===== config.mk =====
export PLATFORM = ihp-sg13g2
export DESIGN_NAME = mem_pipe_flat
export DESIGN_NICKNAME = d
export VERILOG_FILES = /design/src/rtl/mem_pipe_pkg.sv /design/src/rtl/mem_pipe_if.sv /design/src/rtl/mem_pipe_load_align.sv /design/src/rtl/mem_pipe.sv /design/src/flat_wrapper.sv
export SDC_FILE = /design/constraint.sdc
export NUM_CORES = 1
export LEC_CHECK = 0
export ABC_AREA = 1
export ABC_CLOCK_PERIOD_IN_PS = 3150
export BUFFER_PORTS_ARGS = -buffer_cell sg13g2_buf_2
export CORE_MARGIN = 25
export CORE_UTILIZATION = 55
export CTS_BUF_LIST = sg13g2_buf_4
export DETAILED_ROUTE_END_ITERATION = 12
export GPL_TIMING_DRIVEN = 0
export PLACE_DENSITY = 0.85
export SLEW_MARGIN = 0
export SYNTH_ARGS = -nofsm -noshare
export SYNTH_HDL_FRONTEND = slang
export SYNTH_SLANG_ARGS = --single-unit

===== constraint.sdc =====
create_clock -name clk -period 3.15 [get_ports clk]
set_input_delay 0.315 -clock clk [delete_from_list [all_inputs] [get_ports clk]]
set_output_delay 0.315 -clock clk [all_outputs]
set_load 0.05 [all_outputs]

===== src/rtl/mem_pipe_pkg.sv =====
// Shared widths, opcode ranges, write masks and stage-register layouts for the
// memory pipeline (MEM_A -> MEM_B -> WB).
package mem_pipe_pkg;

  localparam int REG_W  = 5;
  localparam int DATA_W = 32;
  localparam int OPC_W  = 5;

  // Load opcode ranges: word, double (16-bit), byte
  localparam logic [OPC_W-1:0] MEM_W_LO = 5'd3;
  localparam logic [OPC_W-1:0] MEM_W_HI = 5'd5;
  localparam logic [OPC_W-1:0] MEM_D_LO = 5'd6;
  localparam logic [OPC_W-1:0] MEM_D_HI = 5'd8;
  localparam logic [OPC_W-1:0] MEM_B_LO = 5'd9;
  localparam logic [OPC_W-1:0] MEM_B_HI = 5'd11;

  localparam logic [3:0] WE_W = 4'b1111;
  localparam logic [3:0] WE_D = 4'b0011;
  localparam logic [3:0] WE_B = 4'b0001;

  typedef struct packed {
    logic              bubble;
    logic              is_load;
    logic              halt;
    logic [OPC_W-1:0]  opcode;
    logic [1:0]        addr_lo;
    logic [REG_W-1:0]  tgt_1;
    logic [REG_W-1:0]  tgt_2;
    logic [DATA_W-1:0] res_1;
    logic [DATA_W-1:0] res_2;
  } mb_t;

  typedef struct packed {
    logic              bubble;
    logic              halt;
    logic [REG_W-1:0]  tgt_1;
    logic [REG_W-1:0]  tgt_2;
    logic [DATA_W-1:0] res_1;
    logic [DATA_W-1:0] res_2;
  } wb_t;

  localparam mb_t MB_RST = '{bubble: 1'b1, default: '0};
  localparam wb_t WB_RST = '{bubble: 1'b1, default: '0};

  function automatic logic in_range(input logic [OPC_W-1:0] op,
                                    input logic [OPC_W-1:0] lo,
                                    input logic [OPC_W-1:0] hi);
    return (op >= lo) && (op <= hi);
  endfunction

  // Byte offset for store alignment: words never shift, doubles snap to a
  // 2-byte boundary, bytes use the full low address.
  function automatic logic [1:0] store_shift(input logic [3:0] we, input logic [1:0] a);
    case (we)
      WE_W:    return 2'b00;
      WE_D:    return {a[1], 1'b0};
      WE_B:    return a;
      default: return a;
    endcase
  endfunction

endpackage


===== src/rtl/mem_pipe_if.sv =====
// Data-memory port: request from the pipeline, read data back one cycle later.
interface mem_pipe_if
  import mem_pipe_pkg::*;
#(parameter int ADDR_W = 32);

  logic [ADDR_W-1:0] mem_addr;
  logic              mem_re;
  logic [3:0]        mem_we;
  logic [DATA_W-1:0] mem_wdata;
  logic [DATA_W-1:0] mem_rdata;

  modport master (output mem_addr, mem_re, mem_we, mem_wdata, input mem_rdata);
  modport slave  (input mem_addr, mem_re, mem_we, mem_wdata, output mem_rdata);

endinterface


===== src/rtl/mem_pipe_load_align.sv =====
// Little-endian load extraction: selects the word, half or byte lane named by
// the opcode range and low address bits, zero-extended.
module mem_pipe_load_align
  import mem_pipe_pkg::*;
(
  input  logic [OPC_W-1:0]  opcode,
  input  logic [1:0]        addr_lo,
  input  logic [DATA_W-1:0] rdata,
  output logic [DATA_W-1:0] data
);

  always_comb begin
    data = rdata;
    if (in_range(opcode, MEM_W_LO, MEM_W_HI))
      data = rdata;
    else if (in_range(opcode, MEM_D_LO, MEM_D_HI))
      data = {16'h0000, addr_lo[1] ? rdata[31:16] : rdata[15:0]};
    else if (in_range(opcode, MEM_B_LO, MEM_B_HI))
      data = {24'h000000, rdata[{addr_lo, 3'b000} +: 8]};
  end

endmodule


===== src/rtl/mem_pipe.sv =====
// Memory pipeline: drives the data-memory port from MEM_A, carries each
// instruction through MEM_B and WB, and formats load data on its way to WB.
module mem_pipe
  import mem_pipe_pkg::*;
#(
  parameter int ADDR_W = 32,
  parameter int RD_LAT = 1
) (
  input  logic              clk,
  input  logic              rst,
  input  logic              halt,
  input  logic              bubble_in,
  input  logic [OPC_W-1:0]  opcode_in,
  input  logic [REG_W-1:0]  tgt_in_1,
  input  logic [REG_W-1:0]  tgt_in_2,
  input  logic [DATA_W-1:0] result_in_1,
  input  logic [DATA_W-1:0] result_in_2,
  input  logic [ADDR_W-1:0] addr_in,
  input  logic [DATA_W-1:0] store_data_in,
  input  logic [3:0]        we_in,
  input  logic              is_load_in,
  input  logic              is_store_in,
  input  logic              halt_in,
  mem_pipe_if.master        mem,
  output logic [REG_W-1:0]  mem_b_tgt_1,
  output logic [REG_W-1:0]  mem_b_tgt_2,
  output logic [DATA_W-1:0] mem_b_result_out_1,
  output logic [DATA_W-1:0] mem_b_result_out_2,
  output logic              mem_b_bubble,
  output logic              mem_b_is_load,
  output logic [REG_W-1:0]  wb_tgt_1,
  output logic [REG_W-1:0]  wb_tgt_2,
  output logic [DATA_W-1:0] wb_result_out_1,
  output logic [DATA_W-1:0] wb_result_out_2,
  output logic              wb_bubble,
  output logic              halt_out
);

  mb_t               mb;
  wb_t               wb;
  logic              req_ok;
  logic [1:0]        st_off;
  logic [RD_LAT-1:0] rd_pipe;
  logic [DATA_W-1:0] hold_q;
  logic              hold_vld;
  logic [DATA_W-1:0] rd_src;
  logic [DATA_W-1:0] ld_data;
  logic              unused_is_store;

  // The write mask already encodes store-ness; the flag is informational here.
  assign unused_is_store = is_store_in;

  assign req_ok         = !bubble_in && !halt && !rst;
  assign st_off         = store_shift(we_in, addr_in[1:0]);
  assign mem.mem_addr   = {addr_in[ADDR_W-1:2], 2'b00};
  assign mem.mem_re     = is_load_in && req_ok;
  assign mem.mem_we     = req_ok ? (we_in << st_off) : 4'b0000;
  assign mem.mem_wdata  = store_data_in << {st_off, 3'b000};

  // rdata arrives RD_LAT cycles after the strobe regardless of halt, so it is
  // parked in hold_q if the pipeline is frozen when it shows up.
  always_ff @(posedge clk) begin
    if (rst) begin
      rd_pipe  <= '0;
      hold_q   <= '0;
      hold_vld <= 1'b0;
    end else begin
      rd_pipe[0] <= mem.mem_re;
      for (int i = 1; i < RD_LAT; i++) rd_pipe[i] <= rd_pipe[i-1];
      if (halt) begin
        if (rd_pipe[RD_LAT-1]) begin
          hold_q   <= mem.mem_rdata;
          hold_vld <= 1'b1;
        end
      end else begin
        hold_vld <= 1'b0;
      end
    end
  end

  assign rd_src = hold_vld ? hold_q : mem.mem_rdata;

  mem_pipe_load_align u_align (
    .opcode  (mb.opcode),
    .addr_lo (mb.addr_lo),
    .rdata   (rd_src),
    .data    (ld_data)
  );

  always_ff @(posedge clk) begin
    if (rst) begin
      mb <= MB_RST;
      wb <= WB_RST;
    end else if (!halt) begin
      mb <= '{bubble:  bubble_in,
              is_load: is_load_in,
              halt:    halt_in,
              opcode:  opcode_in,
              addr_lo: addr_in[1:0],
              tgt_1:   tgt_in_1,
              tgt_2:   tgt_in_2,
              res_1:   result_in_1,
              res_2:   result_in_2};
      wb <= '{bubble: mb.bubble,
              halt:   mb.halt && !mb.bubble,
              tgt_1:  mb.tgt_1,
              tgt_2:  mb.tgt_2,
              res_1:  (!mb.bubble && mb.is_load) ? ld_data : mb.res_1,
              res_2:  mb.res_2};
    end
  end

  assign mem_b_tgt_1        = mb.tgt_1;
  assign mem_b_tgt_2        = mb.tgt_2;
  assign mem_b_result_out_1 = mb.res_1;
  assign mem_b_result_out_2 = mb.res_2;
  assign mem_b_bubble       = mb.bubble;
  assign mem_b_is_load      = mb.is_load;
  assign wb_tgt_1           = wb.tgt_1;
  assign wb_tgt_2           = wb.tgt_2;
  assign wb_result_out_1    = wb.res_1;
  assign wb_result_out_2    = wb.res_2;
  assign wb_bubble          = wb.bubble;
  assign halt_out           = wb.halt;

endmodule


===== src/flat_wrapper.sv =====
// flat-port wrapper written by rule: the top's interface ports become plain ports
module mem_pipe_flat import mem_pipe_pkg::*;
#(
  parameter int ADDR_W = 32,
  parameter int RD_LAT = 1
)
  (clk, rst, halt, bubble_in, opcode_in, tgt_in_1, tgt_in_2, result_in_1, result_in_2, addr_in, store_data_in, we_in, is_load_in, is_store_in, halt_in, mem_b_tgt_1, mem_b_tgt_2, mem_b_result_out_1, mem_b_result_out_2, mem_b_bubble, mem_b_is_load, wb_tgt_1, wb_tgt_2, wb_result_out_1, wb_result_out_2, wb_bubble, halt_out, mem_mem_addr, mem_mem_re, mem_mem_we, mem_mem_wdata, mem_mem_rdata);
  mem_pipe_if #(.ADDR_W(ADDR_W)) mem_i ();
  input  logic clk;
  input  logic rst;
  input  logic halt;
  input  logic bubble_in;
  input  logic [OPC_W-1:0] opcode_in;
  input  logic [REG_W-1:0] tgt_in_1;
  input  logic [REG_W-1:0] tgt_in_2;
  input  logic [DATA_W-1:0] result_in_1;
  input  logic [DATA_W-1:0] result_in_2;
  input  logic [ADDR_W-1:0] addr_in;
  input  logic [DATA_W-1:0] store_data_in;
  input  logic [3:0] we_in;
  input  logic is_load_in;
  input  logic is_store_in;
  input  logic halt_in;
  output logic [REG_W-1:0] mem_b_tgt_1;
  output logic [REG_W-1:0] mem_b_tgt_2;
  output logic [DATA_W-1:0] mem_b_result_out_1;
  output logic [DATA_W-1:0] mem_b_result_out_2;
  output logic mem_b_bubble;
  output logic mem_b_is_load;
  output logic [REG_W-1:0] wb_tgt_1;
  output logic [REG_W-1:0] wb_tgt_2;
  output logic [DATA_W-1:0] wb_result_out_1;
  output logic [DATA_W-1:0] wb_result_out_2;
  output logic wb_bubble;
  output logic halt_out;
  output wire logic [$bits(mem_i.mem_addr)-1:0] mem_mem_addr;
  output wire logic [$bits(mem_i.mem_re)-1:0] mem_mem_re;
  output wire logic [$bits(mem_i.mem_we)-1:0] mem_mem_we;
  output wire logic [$bits(mem_i.mem_wdata)-1:0] mem_mem_wdata;
  input wire logic [$bits(mem_i.mem_rdata)-1:0] mem_mem_rdata;
  assign mem_mem_addr = mem_i.mem_addr;
  assign mem_mem_re = mem_i.mem_re;
  assign mem_mem_we = mem_i.mem_we;
  assign mem_mem_wdata = mem_i.mem_wdata;
  assign mem_i.mem_rdata = mem_mem_rdata;
  mem_pipe #(.ADDR_W(ADDR_W), .RD_LAT(RD_LAT)) u_core (.clk(clk), .rst(rst), .halt(halt), .bubble_in(bubble_in), .opcode_in(opcode_in), .tgt_in_1(tgt_in_1), .tgt_in_2(tgt_in_2), .result_in_1(result_in_1), .result_in_2(result_in_2), .addr_in(addr_in), .store_data_in(store_data_in), .we_in(we_in), .is_load_in(is_load_in), .is_store_in(is_store_in), .halt_in(halt_in), .mem(mem_i), .mem_b_tgt_1(mem_b_tgt_1), .mem_b_tgt_2(mem_b_tgt_2), .mem_b_result_out_1(mem_b_result_out_1), .mem_b_result_out_2(mem_b_result_out_2), .mem_b_bubble(mem_b_bubble), .mem_b_is_load(mem_b_is_load), .wb_tgt_1(wb_tgt_1), .wb_tgt_2(wb_tgt_2), .wb_result_out_1(wb_result_out_1), .wb_result_out_2(wb_result_out_2), .wb_bubble(wb_bubble), .halt_out(halt_out));
endmodule

==> results.cfg, run 1 <==
[grt]
grt_usage_pct = 13.3
grt_pass1_vias = 10421
grt_overflow = 0
grt_max_degree = 17
grt_antenna_before_repair = 0
grt_pass1_wl_mm = 79.6

[worst_setup_path]
cp-end-kind = primary output
path_cells = buf_2, inv_1, nor4_2, nor2_1, nand2_1, buf_8, buf_1, buf_4, buf_1, nand2b_1, o21ai_1, a22oi_1, buf_2
critPathKind = in2out
cp.buffers_inverters = 7
start_kind = primary input
path_depth = 13
cpMaxStageDelayCell = buf_1
rr_worst_depth = 14
cp_max_fo = 8
cpLargestDelayFamily = buffers and inverters
cp.required_ps = 2830
cp.arrival_ps = 1760
cpPeakStageDelay_ps = 190

[logic_synthesis]
synthesis.area_sq_um = 17900
synth_common_cells = 274 x nand2_1, 228 x o21ai_1, 194 x dfrbpq_1
synth_most_common_cell = nand2_1
yosysWarnings = 1
ys.flop_type = dfrbpq_1
synth.area.top_cells = dfrbpq_1 53%, o21ai_1 12%, nand2_1 11%
ys_types = 28
synthCells = 1238
ys_seq_elements = 194
post-synth-top-area-fraction_pct = 52.9
synth_area_per_cell_sq_um = 14.5
seq_area_frac_synth_pct = 52.9
synth_area_leader_cell = dfrbpq_1

[sta]
slew_viol_final = 0
period_minus_slack_ps = 2070
worstMarginPinSlew_ps = 361
maxSlewHeadroom_pct = 85.6
fmax_mhz = 482
skew_ps = 11.1
hold_viol = 0
finalCritPeriodShare_pct = 65.8
drv_fanout = 1
setup_viol = 0
rsz0062_at_grt = false
final.setup.tns_ps = 0

[power]
power_density_nw_per_um2 = 228
leakage_nw = 636
peakVddDrop_mv = 8.37

[die]
io_pins = 407
dieArea_sq_um = 53200
floorplan.initialDensity_pct = 56.1
die_h_um = 231
coreArea_sq_um = 32000
dieWidth_um = 231
fp-row-count = 47
well_tap_count = 0

[cells_and_area]
layout.nets = 2114
antenna_cells = 0
multiInputGateArea_sq_um = 6030
drive_gt1_share_pct = 25.0
finish.utilization_pct = 75.0
fillers = 1498
seqCellArea_sq_um = 9500
area.growth.synth_to_final_pct = 33.6

[clock_tree]
cts_hold_buf = 0
root_buffer = buf_4
cts_sinks = 194
postCtsSetupBuffers = 0
clock_path_buffers = 3
cts_resized = 0
clk_pin_slew_ps = 50
h-tree-depth = 5
tritoncts = built
cts_inserted_buffers = 49
clk_latency_ps = 400

[route]
ant_nets = 0
drt_iter0_drc = 727
drc = 0
vias = 10419
via_per_inst = 5.40
drt_wl_total_mm = 55.7
drt_pass1_iterations = 5
wire_per_inst_um = 28.9

[outcome]
status = finished with violations
violations = max-fanout violations

[place]
io_buffer_count = 372
gp_congestion = 0.627
hpwl_mm = 47.4

[min_path]
hp-class = in2reg
min_path_cells = 2

[run]
maxCapViolations = 0
[layer usage]
layer	GRT usage [%]	wire length (um)
Metal5	0	99
Metal4	0.958	3690
Metal3	21.8	25500
Metal2	31.5	26400
[worst register-to-register path: stages (launching register included)]
cell      delay [ps]
dfrbpq_1         200
buf_8             80
buf_1            170
buf_4            160
buf_1            180
buf_4            160
buf_1            190
buf_2            140
buf_1            170
nand2_1           80
o21ai_1           60
nand2_1           90
nand3_1           60
nand2_1           70
nand2_1           40
[sequential cells by signal (all words and copies together), names as in the netlist]
| signal | count |
|---|---|
| u_core.hold_q | 32 |
| u_core.mem_b_result_out_1 | 32 |
| u_core.mem_b_result_out_2 | 32 |
| u_core.wb_result_out_1 | 32 |
| u_core.wb_result_out_2 | 32 |
| u_core.mb | 8 |
| u_core.mem_b_tgt_1 | 5 |
| u_core.mem_b_tgt_2 | 5 |
| u_core.wb_tgt_1 | 5 |
| u_core.wb_tgt_2 | 5 |
| u_core.halt_out | 1 |
| u_core.hold_vld | 1 |
| u_core.mem_b_bubble | 1 |
| u_core.mem_b_is_load | 1 |
| u_core.rd_pipe | 1 |
| u_core.wb_bubble | 1 |
[kinds of logic (layout without fill, tap and decap cells)]
| family | count (synthesis) | count (layout) | synth area share, % |
|---|---|---|---|
| compound gates | 350 | 350 | 18.0 |
| buf+inv | 332 | 828 | 13.4 |
| flops | 194 | 194 | 52.9 |
| other cells | 2 | 196 | 0.0809 |
| simple gates | 360 | 360 | 15.6 |
[cells in the final DEF (no fill, tap or decap), types with 5 or more instances in the layout]
master	instances
a21oi_1	95
a22oi_1	25
and3_1	5
buf_1	223
buf_2	388
buf_4	54
buf_8	11
dfrbpq_1	194
inv_1	146
nand2_1	274
nand2_2	18
nand2b_1	7
nand3_1	11
nor2_1	29
nor3_1	6
o21ai_1	228
tiehi	194
[through the flow]
step           worst slack (ps)  instances  power, mW  hold slack [ps]  area (sq um)
6_report                   1080       1928       5.46             48.9         24000
3_5_place_dp               1100       1877       4.32              281         23300
3_3_place_gp               1480       1804       4.28              277         22700
5_1_grt                     951       1928       5.62             6.80         24000
2_1_floorplan              1480       1432       4.01              265         19400
4_1_cts                    1100       1928       5.45             31.5         24000
[layout make-up]
type	count	share of cell area [%]
tie	196	5.93
timing repair buffer	445	16.3
clock buffer	49	2.97
inverter	150	3.49
sequential	194	39.6
clock inverter	2	0.0454
multi-input combinational	710	25.1
buffer	182	6.53
[power by group]
| group | internal (mW) | total, mW | switching (mW) |
|---|---|---|---|
| clock | 0.572 | 1.17 | 0.600 |
| sequential | 3.44 | 3.48 | 0.0360 |
| combinational | 0.246 | 0.810 | 0.564 |
[final timing paths]
path                                    startpoint                   endpoint  slack, ps
worst max register to register     u_core.hold_vld  u_core.wb_result_out_1[7]       1200
worst min register to register  u_core.wb_tgt_1[0]         u_core.wb_tgt_1[0]        290
worst max-delay path                      we_in[2]          mem_mem_wdata[30]       1080
worst min-delay path                     bubble_in             u_core.rd_pipe         50
Note: power is estimated with default switching activity, not from simulation.
==> run 2: changes to the inputs <==
--- a/config.mk
+++ b/config.mk
@@ -5,15 +5,15 @@
 export SDC_FILE = /design/constraint.sdc
 export NUM_CORES = 1
 export LEC_CHECK = 0
-export ABC_AREA = 1
-export ABC_CLOCK_PERIOD_IN_PS = 3150
+export ABC_AREA = 0
+export ABC_CLOCK_PERIOD_IN_PS = 1760
 export BUFFER_PORTS_ARGS = -buffer_cell sg13g2_buf_2
 export CORE_MARGIN = 25
-export CORE_UTILIZATION = 55
+export CORE_UTILIZATION = 47
 export CTS_BUF_LIST = sg13g2_buf_4
 export DETAILED_ROUTE_END_ITERATION = 12
 export GPL_TIMING_DRIVEN = 0
-export PLACE_DENSITY = 0.85
+export PLACE_DENSITY = 0.76
 export SLEW_MARGIN = 0
 export SYNTH_ARGS = -nofsm -noshare
 export SYNTH_HDL_FRONTEND = slang
==> constraint.sdc (replaced) <==
create_clock -name clk -period 1.76 [get_ports clk]
set_input_delay 0.176 -clock clk [delete_from_list [all_inputs] [get_ports clk]]
set_output_delay 0.176 -clock clk [all_outputs]
set_load 0.05 [all_outputs]
==> results.cfg, run 2 <==
[sta]
rsz0062_at_grt = false
finalCritPeriodShare_pct = 93.0
hold_slack_ps = 73.8
fmax_mhz = 611
worstMarginPinSlew_ps = 383
drv_fanout = 1
period_minus_slack_ps = 1640
skew_ps = 15.9
hold_viol = 0
slew_viol_final = 0
setup_viol = 0
maxSlewHeadroom_pct = 84.7

[cells_and_area]
drive_gt1_share_pct = 24.1
area.growth.synth_to_final_pct = 42.1
antenna_cells = 0
layout.nets = 2191
fin_area_sq_um = 26900
layout_commonest_cell = buf_2
mostFrequentLayoutCells = 407 x buf_2, 327 x nand2_1, 225 x buf_1, 194 x dfrbpq_1, 194 x tiehi

[power]
leakage_nw = 942
peakVddDrop_mv = 14.6
power_density_nw_per_um2 = 377
total_power_mw = 10.1

[grt]
grt_pass1_vias = 10903
grt_antenna_before_repair = 0
grt_pass1_wl_mm = 87.2
grt_max_degree = 17
grt_overflow = 0
grt_usage_pct = 12.5

[worst_setup_path]
startpoint = halt
cp.required_ps = 1580
cp_max_fo = 8
cp.arrival_ps = 1460
start_kind = primary input
cpPeakStageDelay_ps = 180
path_cells = buf_2, buf_1, buf_4, buf_2, buf_8, buf_1, nor3_2, buf_8, o21ai_1, a221oi_1, buf_4
critPathKind = in2out
rr_startpoint = u_core.hold_vld
cpMaxStageDelayCell = buf_4
cp.buffers_inverters = 8
cpLargestDelayFamily = buffers and inverters
cp-end-kind = primary output

[logic_synthesis]
synthCells = 1195
synth_area_leader_cell = dfrbpq_1
ys_seq_elements = 194
synthesis.area_sq_um = 18900
ys.flop_type = dfrbpq_1
synth_area_per_cell_sq_um = 15.8
post-synth-top-area-fraction_pct = 50.3
ys_types = 33
seq_area_frac_synth_pct = 50.3
yosysWarnings = 1
synth.area.top_cells = dfrbpq_1 50%, nand2_1 13%, a21oi_1 7.9%
synth_common_cells = 327 x nand2_1, 194 x dfrbpq_1, 165 x a21oi_1
synth_most_common_cell = nand2_1

[die]
fp-row-count = 52
coreArea_sq_um = 39200
die_h_um = 251
floorplan.initialDensity_pct = 48.2
io_pins = 407
dieArea_sq_um = 62800
well_tap_count = 0
dieWidth_um = 251

[place]
hpwl_mm = 49.2
io_buffer_count = 368
gp_congestion = 0.625
post_dp_cell_area_sq_um = 24200

[route]
wl_metal3_mm = 26.8
drt_wl_total_mm = 61.3
drt_iter0_drc = 803
wire_per_inst_um = 30.6
ant_nets = 0
metal4_length_mm = 2.46
drt_pass1_iterations = 5
route.top_layer_used = Metal5
wl_metal2_mm = 32.0
drc = 0
vias = 10915
via_per_inst = 5.44

[min_path]
min-delay-start = addr_in[0]
hp-class = in2reg

[clock_tree]
h-tree-depth = 5
clock_path_buffers = 3
cts_sinks = 194
clk_pin_slew_ps = 40
root_buffer = buf_4
cts_inserted_buffers = 49
clk_latency_ps = 410
tritoncts = built

[run]
maxCapViolations = 0

[outcome]
status = finished with violations
violations = max-fanout violations
run 2: cell types whose count changed after synthesis, sizes merged, moves of 16 or more:
cell and delta:
a21oi +71, a221oi +34, a22oi -16, and2 +37, buf +17, inv -126, mux2 +73, nand2 +35
nor3 +20, o21ai -210
run 2: logic make-up after synthesis:
logic type | count (synthesis) | share of synthesized area [%]
buf+inv | 223 | 9.50
compound gates | 239 | 12.8
flops | 194 | 50.3
other cells | 2 | 0.0768
simple gates | 455 | 18.6
xor+xnor | 1 | 0.0768
mux | 81 | 8.66
run 2: worst min-delay path, stage by stage:
cell	delay, ps
buf_1	120
nand2_1	70
a21oi_1	70
run 2: timing repair:
item | CTS | global route
endpoints found under the setup margin | 1 | 7
gates resized for setup | 0 | 4
setup buffers | 0 | 1
hold buffers | 113 | 1
hold endpoints to repair | 114 | 1
pin swaps | 1 | 1
run 2: through the flow:
stage	instances	util, %	worst slack (ps)	TNS [ps]
global route	2005	68.4	31.6	0
global placement	1757	60.2	414	0
detailed placement	1839	61.8	-270	-12420
finish	2005	68.4	122	0
CTS	2003	68.3	1.61	0
floorplan	1389	-	485	0
run 2: cell type report:
cell class / instances / area, sq um
Timing Repair Buffer: 565 / 5830
Inverter: 24 / 131
Tie cell: 196 / 1420
Buffer: 199 / 1660
Clock buffer: 49 / 711
Multi-Input combinational cell: 776 / 7590
Fill cell: 1937 / 12400
Sequential cell: 194 / 9500
Clock inverter: 2 / 10.9
run 2: layer usage:
layer | vias to the layer above | track usage [%]
Metal1 | 5489 | -
Metal2 | 5087 | 31.4
Metal3 | 331 | 19.5
Metal4 | 8 | 0.334
Metal5 | - | 0
run 2: final timing paths:
check                              end  slack [ps]  depth (start not counted)
min reg2reg         u_core.wb_tgt_2[4]         300                          2
max reg2reg  u_core.wb_result_out_1[8]         160                          8
max                      mem_mem_we[2]         120                         11
min                      u_core.mb[74]          70                          3
run 2: power by group:
group / internal [mW] / total (mW) / switching (mW)
Combinational: 0.669 / 1.74 / 1.07
Clock: 1.03 / 2.14 / 1.11
Sequential: 6.16 / 6.24 / 0.0850
==> run 3: changes to the inputs <==
--- a/config.mk
+++ b/config.mk
@@ -6,14 +6,15 @@
 export NUM_CORES = 1
 export LEC_CHECK = 0
 export ABC_AREA = 0
-export ABC_CLOCK_PERIOD_IN_PS = 1760
+export ABC_CLOCK_PERIOD_IN_PS = 1600
 export BUFFER_PORTS_ARGS = -buffer_cell sg13g2_buf_2
 export CORE_MARGIN = 25
-export CORE_UTILIZATION = 47
+export CORE_UTILIZATION = 53
 export CTS_BUF_LIST = sg13g2_buf_4
+export CTS_CLUSTER_SIZE = 8
 export DETAILED_ROUTE_END_ITERATION = 12
 export GPL_TIMING_DRIVEN = 0
-export PLACE_DENSITY = 0.76
+export PLACE_DENSITY = 0.81
 export SLEW_MARGIN = 0
 export SYNTH_ARGS = -nofsm -noshare
 export SYNTH_HDL_FRONTEND = slang
==> constraint.sdc (replaced) <==
create_clock -name clk -period 1.6 [get_ports clk]
set_input_delay 0.08 -clock clk [delete_from_list [all_inputs] [get_ports clk]]
set_output_delay 0.08 -clock clk [all_outputs]
set_load 0.05 [all_outputs]
==> results.cfg, run 3 (synthesized netlist as in run 2, its figures left out) <==
[route]
drt_wl_total_mm = 62.2
drt_pass1_iterations = 5
drc = 0
vias = 11184
wire_per_inst_um = 30.9
ant_nets = 0
via_per_inst = 5.56
drt_iter0_drc = 763
wl_metal3_mm = 27.2
metal4_length_mm = 3.45
wl_metal2_mm = 31.5

[sta]
period_minus_slack_ps = 1500
maxSlewHeadroom_pct = 87.0
drv_fanout = 1
setup_viol = 0
finalCritPeriodShare_pct = 93.8
skew_ps = 15.4
final.setup.tns_ps = 0
slew_viol_final = 0
hold_slack_ps = 32.9
fmax_mhz = 666
fin_ws_ps = 98.9
hold_viol = 0
worstMarginPinSlew_ps = 325
rsz0062_at_grt = false

[power]
p_switching_mw = 2.48
power_density_nw_per_um2 = 413
pwr-share-clk_pct = 20.9
pwr-share-comb_pct = 17.3
p_int_mw = 8.64
seqPwrFrac_pct = 61.8
peakVddDrop_mv = 13.2
leakage_nw = 676
total_power_mw = 11.1
power_switching_share_pct = 22.3

[die]
floorplan.initialDensity_pct = 54.2
die_h_um = 239
dieWidth_um = 239
coreArea_sq_um = 34900
dieArea_sq_um = 57000
well_tap_count = 0
fp-row-count = 49
io_pins = 407

[place]
io_buffer_count = 368
post_dp_cell_area_sq_um = 24200
dp.cells = 1839
gp_congestion = 0.612
hpwl_mm = 49.1
dp_slack_ps = -355

[clock_tree]
cts_inserted_buffers = 49
clk_latency_ps = 410
tritoncts = built
h-tree-depth = 5
root_buffer = buf_4
clock_path_buffers = 3
clk_pin_slew_ps = 50
cts_sinks = 194

[worst_setup_path]
startpoint = halt
crit_top_cell = buf_2
rr_startpoint = u_core.mem_b_bubble
critPathKind = in2reg
timing.rr.end = u_core.wb_result_out_1[24]
cp_max_fo = 8
path_depth = 12
cpPeakStageDelay_ps = 190
r2r_slack_ps = 110
rr_worst_depth = 8
cp.buffers_inverters = 10
cp-end-kind = flop
setup.worst_path.end = u_core.wb_result_out_2[12]
cp.required_ps = 1860
cp.arrival_ps = 1760
start_kind = primary input
path_cells = buf_2, buf_1, buf_4, buf_2, buf_8, buf_1, buf_4, buf_2, buf_2, buf_1, nand2_1, a21oi_1
cpLargestDelayFamily = buffers and inverters
cpMaxStageDelayCell = buf_1

[cells_and_area]
layout.cells.non_filler = 2013
drive_gt1_share_pct = 24.3
antenna_cells = 0
finish.utilization_pct = 77.3
layout.nets = 2199
layout_commonest_cell = buf_2
multiInputGateArea_sq_um = 7590
seqCellArea_sq_um = 9500
mostFrequentLayoutCells = 412 x buf_2, 327 x nand2_1, 225 x buf_1, 194 x dfrbpq_1, 194 x tiehi
area.growth.synth_to_final_pct = 42.6
fillers = 1537
fin_area_sq_um = 27000

[grt]
grt_pass1_wl_mm = 89.6
grt_max_degree = 17
grt_antenna_before_repair = 0
grt_pass1_vias = 11242
grt_overflow = 0
grt_usage_pct = 13.9

[min_path]
min-delay-start = rst
hp-class = in2reg

[run]
maxCapViolations = 0

[outcome]
status = finished with violations
violations = max-fanout violations
run 3: cell types whose count changed in the layout (fill, tap and decap cells not counted), sizes merged:
| cell | change |
|---|---|
| buf | +5 |
| dlygate4sd3 | +3 |
run 3: area by class of cell:
type                            count  area share, %
Multi-Input combinational cell    776           28.1
Clock buffer                       49           2.64
Buffer                            199           6.17
Sequential cell                   194           35.3
Tie cell                          196           5.28
Clock inverter                      2         0.0404
Inverter                           24          0.485
Timing Repair Buffer              573           22.0
run 3: how the worst min path moves through the flow:
stage                     cells past startpoint  slack, ps                      endpoint
after floorplan                               1        170                u_core.rd_pipe
after global routing                          5         20     u_core.wb_result_out_1[0]
after global placement                        3        260              u_core.hold_q[4]
final                                         5         30               u_core.hold_vld
after detailed placement                      3        260  u_core.mem_b_result_out_1[2]
after CTS                                     5         20               u_core.hold_vld
run 3: worst min-delay path: stages:
cell and delay (ps):
buf_1 80, nor2b_1 40, buf_1 90, o21ai_1 60, inv_1 40
run 3: per-layer routing:
metal	share of wire (%)	GRT usage, %
Metal2	51	34.5
Metal3	44	21.6
Metal4	5.6	0.818
Metal5	0.063	0
run 3: what timing repair did:
item / in CTS / in global routing
hold buffers: 117 / 0
endpoints found under the setup margin: 15 / 58
endpoints found under the hold margin: 117 / 0
pin swaps: 2 / 2
setup buffers: 2 / 4
resized for setup: 2 / 6
run 3: power by group through the flow:
stage	logic, mW	clock network [mW]	registers, mW
2_1_floorplan	0.935	0	7.06
3_3_place_gp	1.61	0	6.94
3_5_place_dp	1.69	0	6.95
4_1_cts	1.88	2.32	6.87
5_1_grt	2.04	2.53	6.88
6_report	1.92	2.33	6.87
